**src/rtl/pkg_arb_pkg.sv**
```systemverilog
// Shared constants, channel-width helper and channel-slot layout for package_arbiter.
// Latency: none (declarations only).
// Backpressure: none. PKG_ARB_TIMESTAMP_EN adds the stamp field to the slot layout.
package pkg_arb_pkg;

    // Package width produced by the assembly decoder.
    localparam int PKG_W_DEF = 28;

    // Width of the free-running capture timestamp.
    localparam int STAMP_W = 16;

    typedef logic [STAMP_W-1:0] stamp_t;

    // Channel index width, never narrower than one bit.
    function automatic int ch_w(input int n);
        return (n <= 2) ? 1 : $clog2(n);
    endfunction

    // Contents of one channel holding register. The package field is laid out
    // at the decoder width; the top converts to its own PKG_W at the ports.
    typedef struct packed {
        logic [PKG_W_DEF-1:0] pkg;
`ifdef PKG_ARB_TIMESTAMP_EN
        stamp_t               stamp;
`endif
    } slot_t;

endpackage

```
**src/rtl/pkg_arb_slot.sv**
```systemverilog
// One channel's holding register, pending flag and sticky overflow flag.
// Latency: a capture strobe sets pend on the next rising edge.
// Backpressure: a capture while held and not granted is dropped and flagged.
module pkg_arb_slot
    import pkg_arb_pkg::*;
(
    input  logic  clk,
    input  logic  rst,
    input  logic  cap,
    input  logic  grant,
    input  logic  ovf_clr,
    input  slot_t din,
    output logic  pend,
    output slot_t dat,
    output logic  ovf
);

    // Hold register: refill is allowed in the same cycle the old contents are granted.
    always_ff @(posedge clk) begin
        if (rst) begin
            pend <= 1'b0;
            dat  <= '0;
        end else if (cap && (!pend || grant)) begin
            dat  <= din;
            pend <= 1'b1;
        end else if (grant) begin
            pend <= 1'b0;
        end
    end

    // Sticky overflow: a new package arriving on top of an ungranted one; set beats clear.
    always_ff @(posedge clk) begin
        if (rst) begin
            ovf <= 1'b0;
        end else if (cap && pend && !grant) begin
            ovf <= 1'b1;
        end else if (ovf_clr) begin
            ovf <= 1'b0;
        end
    end

endmodule

```
**src/rtl/package_arbiter.sv**
```systemverilog
// Round-robin share of one package sink between N_CH decoder channels (PKG_ARB_TIMESTAMP_EN adds o_stamp).
// Latency: i_ready at cycle t gives o_valid from cycle t+2 when the output stage is free.
// Backpressure: o_valid/o_pkg held until i_accept; refused captures set sticky o_ovf.
module package_arbiter
    import pkg_arb_pkg::*;
#(
    parameter  int N_CH  = 4,
    parameter  int PKG_W = PKG_W_DEF,
    localparam int CH_W  = ch_w(N_CH)
) (
    input  logic                  i_clk,
    input  logic                  i_rst,
    input  logic                  i_ena,
    input  logic [N_CH*PKG_W-1:0] i_pkg,
    input  logic [N_CH-1:0]       i_ready,
    input  logic                  i_accept,
    output logic [PKG_W-1:0]      o_pkg,
    output logic [CH_W-1:0]       o_ch,
    output logic                  o_valid,
    output logic [N_CH-1:0]       o_ovf,
    input  logic                  i_ovf_clr
`ifdef PKG_ARB_TIMESTAMP_EN
    ,
    output logic [STAMP_W-1:0]    o_stamp
`endif
);

    logic [N_CH-1:0] pend;
    logic [N_CH-1:0] grant;
    slot_t           slot_dat [N_CH];
    logic            free;
    logic            found;
    logic [CH_W-1:0] win;
    logic [CH_W-1:0] cand;
    logic [CH_W-1:0] last;

`ifdef PKG_ARB_TIMESTAMP_EN
    stamp_t cnt;

    // Free-running cycle counter, wraps naturally at 0xFFFF.
    always_ff @(posedge i_clk) begin
        if (i_rst) begin
            cnt <= '0;
        end else begin
            cnt <= cnt + 1'b1;
        end
    end
`endif

    for (genvar k = 0; k < N_CH; k++) begin : g_slot
        slot_t din;

        assign din.pkg   = PKG_W_DEF'(i_pkg[k*PKG_W +: PKG_W]);
`ifdef PKG_ARB_TIMESTAMP_EN
        assign din.stamp = cnt;
`endif

        pkg_arb_slot u_slot (
            .clk     (i_clk),
            .rst     (i_rst),
            .cap     (i_ena & i_ready[k]),
            .grant   (grant[k]),
            .ovf_clr (i_ovf_clr),
            .din     (din),
            .pend    (pend[k]),
            .dat     (slot_dat[k]),
            .ovf     (o_ovf[k])
        );
    end

    assign free = !o_valid || i_accept;

    // Round-robin search starting one past the last winner, wrapping modulo N_CH.
    always_comb begin
        found = 1'b0;
        win   = '0;
        cand  = '0;
        for (int i = 1; i <= N_CH; i++) begin
            cand = CH_W'((int'(last) + i) % N_CH);
            if (!found && pend[cand]) begin
                found = 1'b1;
                win   = cand;
            end
        end
    end

    // One-hot grant back to the slots, only when the output stage can take it.
    always_comb begin
        grant = '0;
        if (free && found) begin
            grant[win] = 1'b1;
        end
    end

    // Output stage: load the winner when free, drop valid when free and idle.
    always_ff @(posedge i_clk) begin
        if (i_rst) begin
            o_valid <= 1'b0;
            o_pkg   <= '0;
            o_ch    <= '0;
            last    <= CH_W'(N_CH - 1);
`ifdef PKG_ARB_TIMESTAMP_EN
            o_stamp <= '0;
`endif
        end else if (free) begin
            if (found) begin
                o_valid <= 1'b1;
                o_pkg   <= PKG_W'(slot_dat[win].pkg);
                o_ch    <= win;
                last    <= win;
`ifdef PKG_ARB_TIMESTAMP_EN
                o_stamp <= slot_dat[win].stamp;
`endif
            end else begin
                o_valid <= 1'b0;
            end
        end
    end

endmodule

```
**config.mk**
```make
export PLATFORM = asap7
export DESIGN_NAME = package_arbiter
export DESIGN_NICKNAME = d
export VERILOG_FILES = /design/src/rtl/pkg_arb_pkg.sv /design/src/rtl/pkg_arb_slot.sv /design/src/rtl/package_arbiter.sv
export SDC_FILE = /design/constraint.sdc
export NUM_CORES = 1
export LEC_CHECK = 0
export BUFFER_PORTS_ARGS = -buffer_cell BUFx2_ASAP7_75t_R
export CORE_MARGIN = 1.5
export CORE_UTILIZATION = 25
export CORNER = TC
export DETAILED_ROUTE_END_ITERATION = 8
export GPL_TIMING_DRIVEN = 0
export MAX_ROUTING_LAYER = M5
export PLACE_DENSITY_LB_ADDON = 0.3
export SLEW_MARGIN = 40
export SYNTH_ARGS = -nofsm -noshare
export SYNTH_HDL_FRONTEND = slang
export SYNTH_SLANG_ARGS = --single-unit
export TNS_END_PERCENT = 100
```
**constraint.sdc**
```tcl
# times in ps, capacitances in fF
create_clock -name i_clk -period 470 [get_ports i_clk]
set_input_delay 70.5 -clock i_clk [delete_from_list [all_inputs] [get_ports i_clk]]
set_output_delay 70.5 -clock i_clk [all_outputs]
set_load 1 [all_outputs]
```
### Yosys cells after proc, flatten, opt, wreduce, memory -nomap -nowiden

Index checks and enable logic that the tools add are counted.

* add/sub/neg operators: 4
* order comparisons: 7
* mux-type cells: 36
* bitwise logic cells: 5
* reductions and logical operators: 43

Operators by type and width (count)
* binary-select mux 28 bit (select 2 bit): 1
* two-way mux 28 bit: 2
* two-way mux 1 bit: 23
* logical AND 1 bit: 17
* nonzero test 2 bit: 8
* < comparator 2 x 3 -> 1 bit, second input constant: 5
* zero test 1 bit: 12
* binary-select mux 1 bit (select 2 bit): 4
* two-way mux 2 bit: 4
* logical OR 1 bit: 5
* adder 2 x 1 -> 2 bit, second input constant: 2
* adder 2 bit, second input constant: 2
* bitwise AND 1 bit: 4
* two-way mux 4 bit: 1
* >= comparator 3 bit, second input constant: 1
* NOT 2 -> 3 bit: 1
* demux 1 bit (select 2 bit): 1
* >= comparator 2 x 1 -> 1 bit, second input constant: 1
* AND reduction 2 bit: 1

* register bits after elaboration: 153
* output and inout bits: 35
* word-level logic and storage cells: 111

### Longest topological paths before layout

Gate-level depths: netlist (run 1).

* word-level depth: 21
* depth in mapped cells: 10
* mapped depth without buffers: 6

### Cells and area by module

From an unflattened synthesis (run 1), not the netlist that was laid out.

* cell total of the unflattened synthesis: 854
* area, all modules: 104.976 um^2

Modules (own cells, without submodules)
* pkg_arb_slot: instances 4, cells each 132, area each 17.277 um^2, seq. area each 8.748 um^2
* package_arbiter: instances 1, cells each 326, area each 35.867 um^2, seq. area each 9.623 um^2

### Least setup slack after synthesis (run 1)

Ideal clock, no wire load.

* path kind: register -> register
* from: register g_slot[3].u_slot.pend
* to: register g_slot[2].u_slot.dat[6] (netlist name)
* arrival: 320.9 ps
* required time: 449.9 ps
* setup slack: 129.0 ps
* stages on the path, launching flop included: 11
* path through: DFFHQNx1 BUFx6f AND4x2 OR2x2 BUFx3 OR4x1 OA33x2 BUFx6f BUFx4f NAND2x1 OA211x2

* word-level cells in the longest chain between the ends: 19
* elaborated cells between the ends (all ways): 31
* those cells by class: order compare: 2; mux: 19; reduce/logical: 10

RTL lines
* start: declaration: RTL line pkg_arb_slot.sv:13 `output logic pend,`
* start signal: assignment: RTL line pkg_arb_slot.sv:21 `pend <= 1'b0;`
* start signal: assignment: RTL line pkg_arb_slot.sv:25 `pend <= 1'b1;`
* start signal: assignment: RTL line pkg_arb_slot.sv:27 `pend <= 1'b0;`
* binary-select mux 1 bit (select 2 bit): RTL line package_arbiter.sv:80 `if (!found && pend[cand]) begin`
* two-way mux 1 bit (not written as such): RTL line package_arbiter.sv:80
* two-way mux 1 bit: RTL line package_arbiter.sv:80
* zero test 1 bit: RTL line package_arbiter.sv:80
* logical AND 1 bit: RTL line package_arbiter.sv:80
* two-way mux 1 bit: RTL line package_arbiter.sv:80
* zero test 1 bit: RTL line package_arbiter.sv:80
* logical AND 1 bit: RTL line package_arbiter.sv:80
* [... 3 more ...]
* two-way mux 2 bit: RTL line package_arbiter.sv:80
* < comparator 2 x 3 -> 1 bit (not written as such) or >= comparator 2 x 1 -> 1 bit (tied branches): RTL line package_arbiter.sv:91 `grant[win] = 1'b1;`
* logical AND 1 bit (not written as such): RTL line package_arbiter.sv:91
* two-way mux 1 bit (not written as such): RTL line package_arbiter.sv:91
* demux 1 bit (select 2 bit): RTL line package_arbiter.sv:91
* two-way mux 4 bit *: RTL line package_arbiter.sv:90 `if (free && found) begin`
* logical OR 1 bit *: RTL line pkg_arb_slot.sv:23 `end else if (cap && (!pend || grant)) begin`
* logical AND 1 bit *: RTL line pkg_arb_slot.sv:23
* end signal: assignment: RTL line pkg_arb_slot.sv:24 `dat <= din;`
* end: declaration: RTL line pkg_arb_slot.sv:14 `output slot_t dat,`

Mark *: on every way between the ends. The rest lies on a longest branch, timed or not. The select of a mux whose other input is x is not followed.
A chain may end at the register's enable or synchronous reset.

### Worst setup path in the final report (run 1)

* from: register g_slot[2].u_slot.pend
* to: register o_pkg[16]

* word-level cells in the longest chain between the ends: 16
* elaborated cells between the ends (all ways): 27
* those cells by class: mux: 19; bitwise: 1; reduce/logical: 7

RTL lines
* start: declaration: RTL line pkg_arb_slot.sv:13
* start signal: assignment: RTL line pkg_arb_slot.sv:21
* start signal: assignment: RTL line pkg_arb_slot.sv:25
* start signal: assignment: RTL line pkg_arb_slot.sv:27
* binary-select mux 1 bit (select 2 bit): RTL line package_arbiter.sv:80
* two-way mux 1 bit (not written as such): RTL line package_arbiter.sv:80
* two-way mux 1 bit: RTL line package_arbiter.sv:80
* zero test 1 bit: RTL line package_arbiter.sv:80
* logical AND 1 bit: RTL line package_arbiter.sv:80
* two-way mux 1 bit: RTL line package_arbiter.sv:80
* zero test 1 bit: RTL line package_arbiter.sv:80
* logical AND 1 bit: RTL line package_arbiter.sv:80
* two-way mux 1 bit: RTL line package_arbiter.sv:80
* zero test 1 bit: RTL line package_arbiter.sv:80
* logical AND 1 bit: RTL line package_arbiter.sv:80
* two-way mux 2 bit: RTL line package_arbiter.sv:80
* NOT 2 -> 3 bit (not written as such): RTL line package_arbiter.sv:108 `o_pkg <= PKG_W'(slot_dat[win].pkg);`
* binary-select mux 28 bit (select 2 bit): RTL line package_arbiter.sv:108
* two-way mux 28 bit (not written as such) (2 in series): RTL line package_arbiter.sv:108
* end signal: assignment: RTL line package_arbiter.sv:108
* end: declaration: RTL line package_arbiter.sv:17 `output logic [PKG_W-1:0] o_pkg,`

Parallel ways exist; a longest one is shown, timed or not. The select of a mux whose other input is x is not followed.

==> results of run 1 <==
==> worst max-delay path, stage by stage (launching register included) <==
cell and delay (ps):
DFFHQNx1 73, INVx1 18, AO21x1 28, AO21x1 22, BUFx2 33, NAND2x1 52, BUFx2 58, AOI211x1 43
OR3x1 37
==> synth_stat cells (5+ instances only) <==
master	count
DFFHQNx1	153
OA211x2	115
INVx1	110
AOI211x1	87
BUFx2	72
NAND2x1	67
AND3x1	44
OR3x1	34
AO21x1	23
OAI21x1	16
OA21x2	15
AO221x1	14
AND2x2	10
NOR2x1	7
AOI21x1	6
AOI221x1	6
BUFx3	6
BUFx6f	5
==> cell families after synthesis <==
logic type / count (synthesis) / share of synthesized area, %
AO/OA/AOI/OAI: 289 / 35.4
buffers and inverters: 196 / 10.5
flip-flops: 153 / 40.4
AND/OR/NAND/NOR: 168 / 13.6
==> layout by cell type (no fill, tap or decap), drive strengths merged, types with 14 or more instances in the layout <==
cell type	instances
DFFHQN	153
OA21	15
AO21	23
AO221	14
NAND2	67
OAI21	16
BUF	258
INV	120
OR3	34
AOI211	87
AND3	44
OA211	115
==> per-stage QoR <==
stage / setup WS (ps) / power, mW / hold WS [ps]
2_1_floorplan: 129 / 0.675 / 56.3
3_5_place_dp: 96.4 / 0.749 / 58.2
4_1_cts: 94.8 / 1.11 / 11.2
3_3_place_gp: 95.8 / 0.749 / 58.4
6_report: 91.2 / 1.11 / 13.7
5_1_grt: 77.0 / 1.14 / 8.34
==> worst max path at each step <==
stage	from	end	depth (start not counted)
5_1_grt	g_slot[3].u_slot.pend	g_slot[3].u_slot.dat[7]	8
3_3_place_gp	i_accept	g_slot[2].u_slot.dat[11]	10
2_1_floorplan	g_slot[3].u_slot.pend	g_slot[2].u_slot.dat[6]	10
3_5_place_dp	i_accept	g_slot[2].u_slot.dat[11]	10
4_1_cts	g_slot[2].u_slot.pend	o_pkg[16]	8
6_report	g_slot[2].u_slot.pend	o_pkg[16]	8
==> power by group <==
group	internal, mW	switching, mW
sequential	0.444	0.0288
combinational	0.120	0.143
clock	0.199	0.175
total	0.762	0.347
==> registers in the layout, summed over array words and instances, names as in the netlist <==
register,flops
o_pkg,28
g_slot.u_slot.dat,112
o_valid,1
g_slot.u_slot.pend,4
g_slot.u_slot.ovf,4
last,2
o_ch,2
==> layout make-up <==
type | count | share of cell area (%)
clock buffers | 20 | 3.12
flip-flops and latches | 153 | 33.8
well taps | 154 | 3.40
plain buffers | 85 | 5.10
repair buffers | 153 | 8.45
inverters | 111 | 3.70
multi-input cells | 457 | 41.0
clock inverters | 12 | 1.44
==> routing by layer <==
layer / vias up / GRT usage [%] / share of wire [%]
M5: 0 / 2.41 / 4.4
M4: 113 / 2.36 / 7.7
M1: 3204 / - / -
M6: 0 / - / 0
M3: 446 / 13.2 / 45
M7: - / - / 0
M2: 4567 / 17.2 / 43
==> flow_summary.json, run 1 <==
{
  "status": "complete, no violations",
  "vias_per_cell": 7.28,
  "numCtsBuffers": 17,
  "m3WireLength_um": 1570,
  "p_leak_nw": 108,
  "yosysTopAreaCell": "DFFHQNx1",
  "grt_pass1_vias": 7817,
  "start_util_pct": 25.3,
  "grtUsageTotal_pct": 9.33,
  "seqCellArea_um2": 44.6,
  "min_path_type": "primary input to register",
  "crit_arrival_ps": 456,
  "cp-end-kind": "register",
  "fill_cells": 2070,
  "n_antenna_cell": 0,
  "die-area_um2": 577,
  "synth_area_per_cell_um2": 0.137,
  "min-delay-start": "i_accept",
  "setup.worst_path.class": "register to register",
  "cts_tree": "done",
  "synth_top_area_share_pct": 40.4,
  "ys.flop_type": "DFFHQNx1",
  "setup_tns_ps": 0,
  "first_pass_iters": 4,
  "synth_seq_cells": 153,
  "m4_length_um": 272,
  "rr_worst_depth": 8,
  "fp.coreArea_um2": 436,
  "cts_sinks": 153,
  "io_buffers": 153,
  "grt_pass1_wl_um": 4980,
  "ys_warn_count": 1,
  "min_to": "o_valid",
  "grt_overflow": 0,
  "dp_cells": 1113,
  "clock_skew_ps": 6.28,
  "synthesis.instances": 806,
  "clkLatencyLatePin_ps": 86,
  "area_delta_synth_final_pct": 19.6,
  "via_count": 8330,
  "cp_max_fo": 10,
  "slew_headroom_pct": 64.7,
  "gp_congestion": 0.677,
  "postCtsSetupBuffers": 0,
  "m2_length_um": 1510,
  "final_cells": 1145,
  "grt_max_degree": 17,
  "drt-initial-drc-count": 193,
  "die_w_um": 24.0,
  "rsz0062_at_grt": "no",
  "min_path_cells": 3,
  "multi_input_area_um2": 54.2,
  "post-dp-hpwl_um": 2760,
  "yosys-top-cells-area": "DFFHQNx1 (40%), AOI211x1 (14%), OA211x2 (12%), NAND2x1 (5.3%), BUFx2 (4.8%)",
  "synthArstFlopShare_pct": 0,
  "synth.distinct_cells": 30,
  "cts-root-buf": "BUFx4",
  "path_clk_slew_ps": 18,
  "setup_viol": 0,
  "ys_seq_area_share_pct": 40.4,
  "drc": 0,
  "max_freq_mhz": 2640,
  "setup.worst_path.start_class": "register",
  "drv_cap": 0,
  "pwr_density_cell_nw_per_um2": 8400,
  "required_ps": 547,
  "finalCriticalPeriod_ps": 379,
  "nets": 1099,
  "io_pins": 156,
  "cts_resized": 0,
  "stdcell_area_um2": 132,
  "drt-total-wl_um": 3510,
  "rows": 77,
  "cts_buffer_depth": 2,
  "final-hold-violation-count": 0,
  "routedWlPerCell_um": 3.07,
  "hold_buffers": 0,
  "layout-drive-gt1-share_pct": 42.1,
  "die_h_um": 24.0,
  "synthesis.nets": 927,
  "r2r_start": "g_slot[2].u_slot.pend",
  "vdd_drop_max_v": 0.00262,
  "reg2reg_slack_ps": 91,
  "cts_htree_levels": 4,
  "placed_area_um2": 126,
  "worst_r2r_endpoint": "o_pkg[16]",
  "tightest_slew_ps": 113,
  "synth_area_um2": 110,
  "finalCritPeriodShare_pct": 80.6,
  "utilization_pct": 30.3,
  "final_antenna_net_count": 0,
  "slew_violations": 0
}
(Power assumes the default switching activity.)
==> run 2: changes to the inputs <==
==> constraint.sdc (replaced) <==
# times in ps, capacitances in fF
create_clock -name i_clk -period 326 [get_ports i_clk]
set_input_delay 48.9 -clock i_clk [delete_from_list [all_inputs] [get_ports i_clk]]
set_output_delay 48.9 -clock i_clk [all_outputs]
set_load 1 [all_outputs]
==> run 2 against run 1 <==
Net effect:
- the run now ends with negative setup slack unresolved
- clock-buffer cell count up 1
- critical path depth up 2
- global-route usage up 0.061 points
- register-to-register slack worse by 100 ps
- first-iteration DRC count up 8.8%
- via count up 5.0%
- non-clock buffer count up 102
- combinational power up 65%
- critical path type unchanged
==> flow_summary.json, run 2 (synthesis results as in run 1) <==
{
  "status": "finished, violations left",
  "violations": "negative setup slack",
  "start_util_pct": 25.3,
  "setup.worst_path.start_class": "register",
  "setup_slack_ps": -12.7,
  "multi_input_area_um2": 55.7,
  "largest_reg_flops": 112,
  "cp_max_fo": 6,
  "setup_viol": 37,
  "regMostFlops": "g_slot.u_slot.dat",
  "worst_r2r_endpoint": "g_slot[2].u_slot.dat[14]",
  "placed_area_um2": 126,
  "gp_congestion": 0.652,
  "nets": 1201,
  "n_antenna_cell": 0,
  "m4_length_um": 202,
  "finalCritPeriodShare_pct": 104,
  "slew_headroom_pct": 72.0,
  "final_common_cell": "BUFx2",
  "layout-drive-gt1-share_pct": 50.0,
  "required_ps": 399,
  "cp-end-kind": "register",
  "slew_violations": 0,
  "cts_buffer_depth": 2,
  "m2_length_um": 1590,
  "vdd_drop_max_v": 0.00377,
  "critPathLaunch": "g_slot[1].u_slot.pend",
  "cts_sinks": 153,
  "final-hold-violation-count": 0,
  "layout_common_cells": "BUFx2 (280), DFFHQNx1 (152), OA211x2 (115)",
  "min_path_type": "primary input to register",
  "r2r_start": "g_slot[1].u_slot.pend",
  "first_pass_iters": 4,
  "die_w_um": 24.0,
  "cpMostUsedCell": "BUFx6f",
  "max_stage_delay_ps": 54,
  "seqCellArea_um2": 44.6,
  "die_h_um": 24.0,
  "tightest_slew_ps": 89.7,
  "cts_tree": "done",
  "drv_cap": 0,
  "drt-total-wl_um": 3530,
  "top_regs": "g_slot.u_slot.dat x112, o_pkg x28",
  "drt-initial-drc-count": 210,
  "worstSetupEndpoint": "g_slot[2].u_slot.dat[14]",
  "cp_cell_sequence": "BUFx6f -> AND4x2 -> OR2x6 -> BUFx6f -> OR4x1 -> OA33x2 -> BUFx6f -> BUFx12f -> NAND2x2 -> OA211x2",
  "pre_cts_ws_ps": -42.3,
  "die-area_um2": 577,
  "finalCriticalPeriod_ps": 339,
  "p_leak_nw": 123,
  "critPathSlowestCell": "DFFHQNx1",
  "grt_pass1_vias": 8196,
  "post-dp-hpwl_um": 2780,
  "cts_htree_levels": 4,
  "pwr_density_cell_nw_per_um2": 11900,
  "io_buffers": 153,
  "cts-root-buf": "BUFx4",
  "vias_per_cell": 7.02,
  "clkLatencyLatePin_ps": 88,
  "drc": 0,
  "grtUsageTotal_pct": 9.39,
  "io_pins": 156,
  "stdcell_area_um2": 144,
  "rr_worst_depth": 10,
  "grt_max_degree": 17,
  "via_count": 8748,
  "max_freq_mhz": 2950,
  "numCtsBuffers": 17,
  "fill_cells": 2099,
  "crit_arrival_ps": 412,
  "clock_skew_ps": 6.99,
  "utilization_pct": 33.0,
  "rows": 77,
  "final_antenna_net_count": 0,
  "grt_overflow": 0,
  "area_delta_synth_final_pct": 30.4,
  "routedWlPerCell_um": 2.83,
  "grt_pass1_wl_um": 5050,
  "reg2reg_slack_ps": -13,
  "m3WireLength_um": 1610,
  "rsz0062_at_grt": "yes",
  "path_clk_slew_ps": 19,
  "fp.coreArea_um2": 436,
  "setup.worst_path.class": "register to register"
}
## run 2: changes by cell type in the layout (fill, tap and decap cells not counted), sizes merged
cell / previous run / this run
BUF: 258 / 361
CKINVDC: 3 / 4
INV: 120 / 118
## run 2: per-stage QoR
step | hold WS (ps) | TNS, ps | cells | total power, mW
after floorplan | 56.3 | -101 | 806 | 0.976
after global placement | 58.5 | -3301 | 1113 | 1.08
after detailed placement | 58.5 | -3304 | 1113 | 1.08
after CTS | 0.368 | -219 | 1234 | 1.71
after global routing | 0.129 | -476 | 1247 | 1.75
final | 0.976 | -301 | 1247 | 1.71
## run 2: per-layer routing
layer	vias up	share of wire [%]	global-route usage [%]
M4	98	5.7	1.69
M7	-	0	-
M6	0	0	-
M5	0	3.5	1.97
M3	425	46	13.7
M1	3408	-	-
M2	4817	45	17.8
## run 2: what timing repair did
action | CTS | global route
cloned | 4 | 1
pin swaps | 29 | 11
endpoints found under the setup margin | 136 | 93
resized for setup | 49 | 17
endpoints found under the hold margin | 67 | 7
hold buffers | 65 | 7
setup buffers | 21 | 6
## run 2: layout make-up
class                      count  area share [%]
buffer                        83            5.33
clock buffer                  21            3.23
clock inverter                11            1.52
inverter                     111            3.39
multi-input combinational    457            38.7
sequential                   153            31.0
tap                          154            3.12
timing repair buffer         257            13.7
## run 2: worst max-delay path, delay by kind of cell, from the launching register on
kind                   cells  cell delay [ps]
buffers and inverters      4               95
AND/OR/NAND/NOR            4               94
AO/OA/AOI/OAI              2               72
flip-flops                 1               54
## run 2: worst min path at each step
stage                                        start  cells after the start                  endpoint  slack, ps
after floorplan           g_slot[1].u_slot.dat[11]                      1  g_slot[1].u_slot.dat[11]         56
after global placement    g_slot[3].u_slot.dat[25]                      1  g_slot[3].u_slot.dat[25]         59
after detailed placement  g_slot[3].u_slot.dat[25]                      1  g_slot[3].u_slot.dat[25]         58
after CTS                                i_pkg[40]                      4  g_slot[1].u_slot.dat[12]        0.4
after global routing                     i_pkg[96]                      4  g_slot[3].u_slot.dat[12]        0.1
final                                    i_pkg[53]                      4  g_slot[1].u_slot.dat[25]          1
## run 2: power breakdown
part	internal, mW	switching [mW]	total, mW
Sequential	0.639	0.0446	0.684
Clock	0.327	0.267	0.594
Combinational	0.214	0.219	0.434
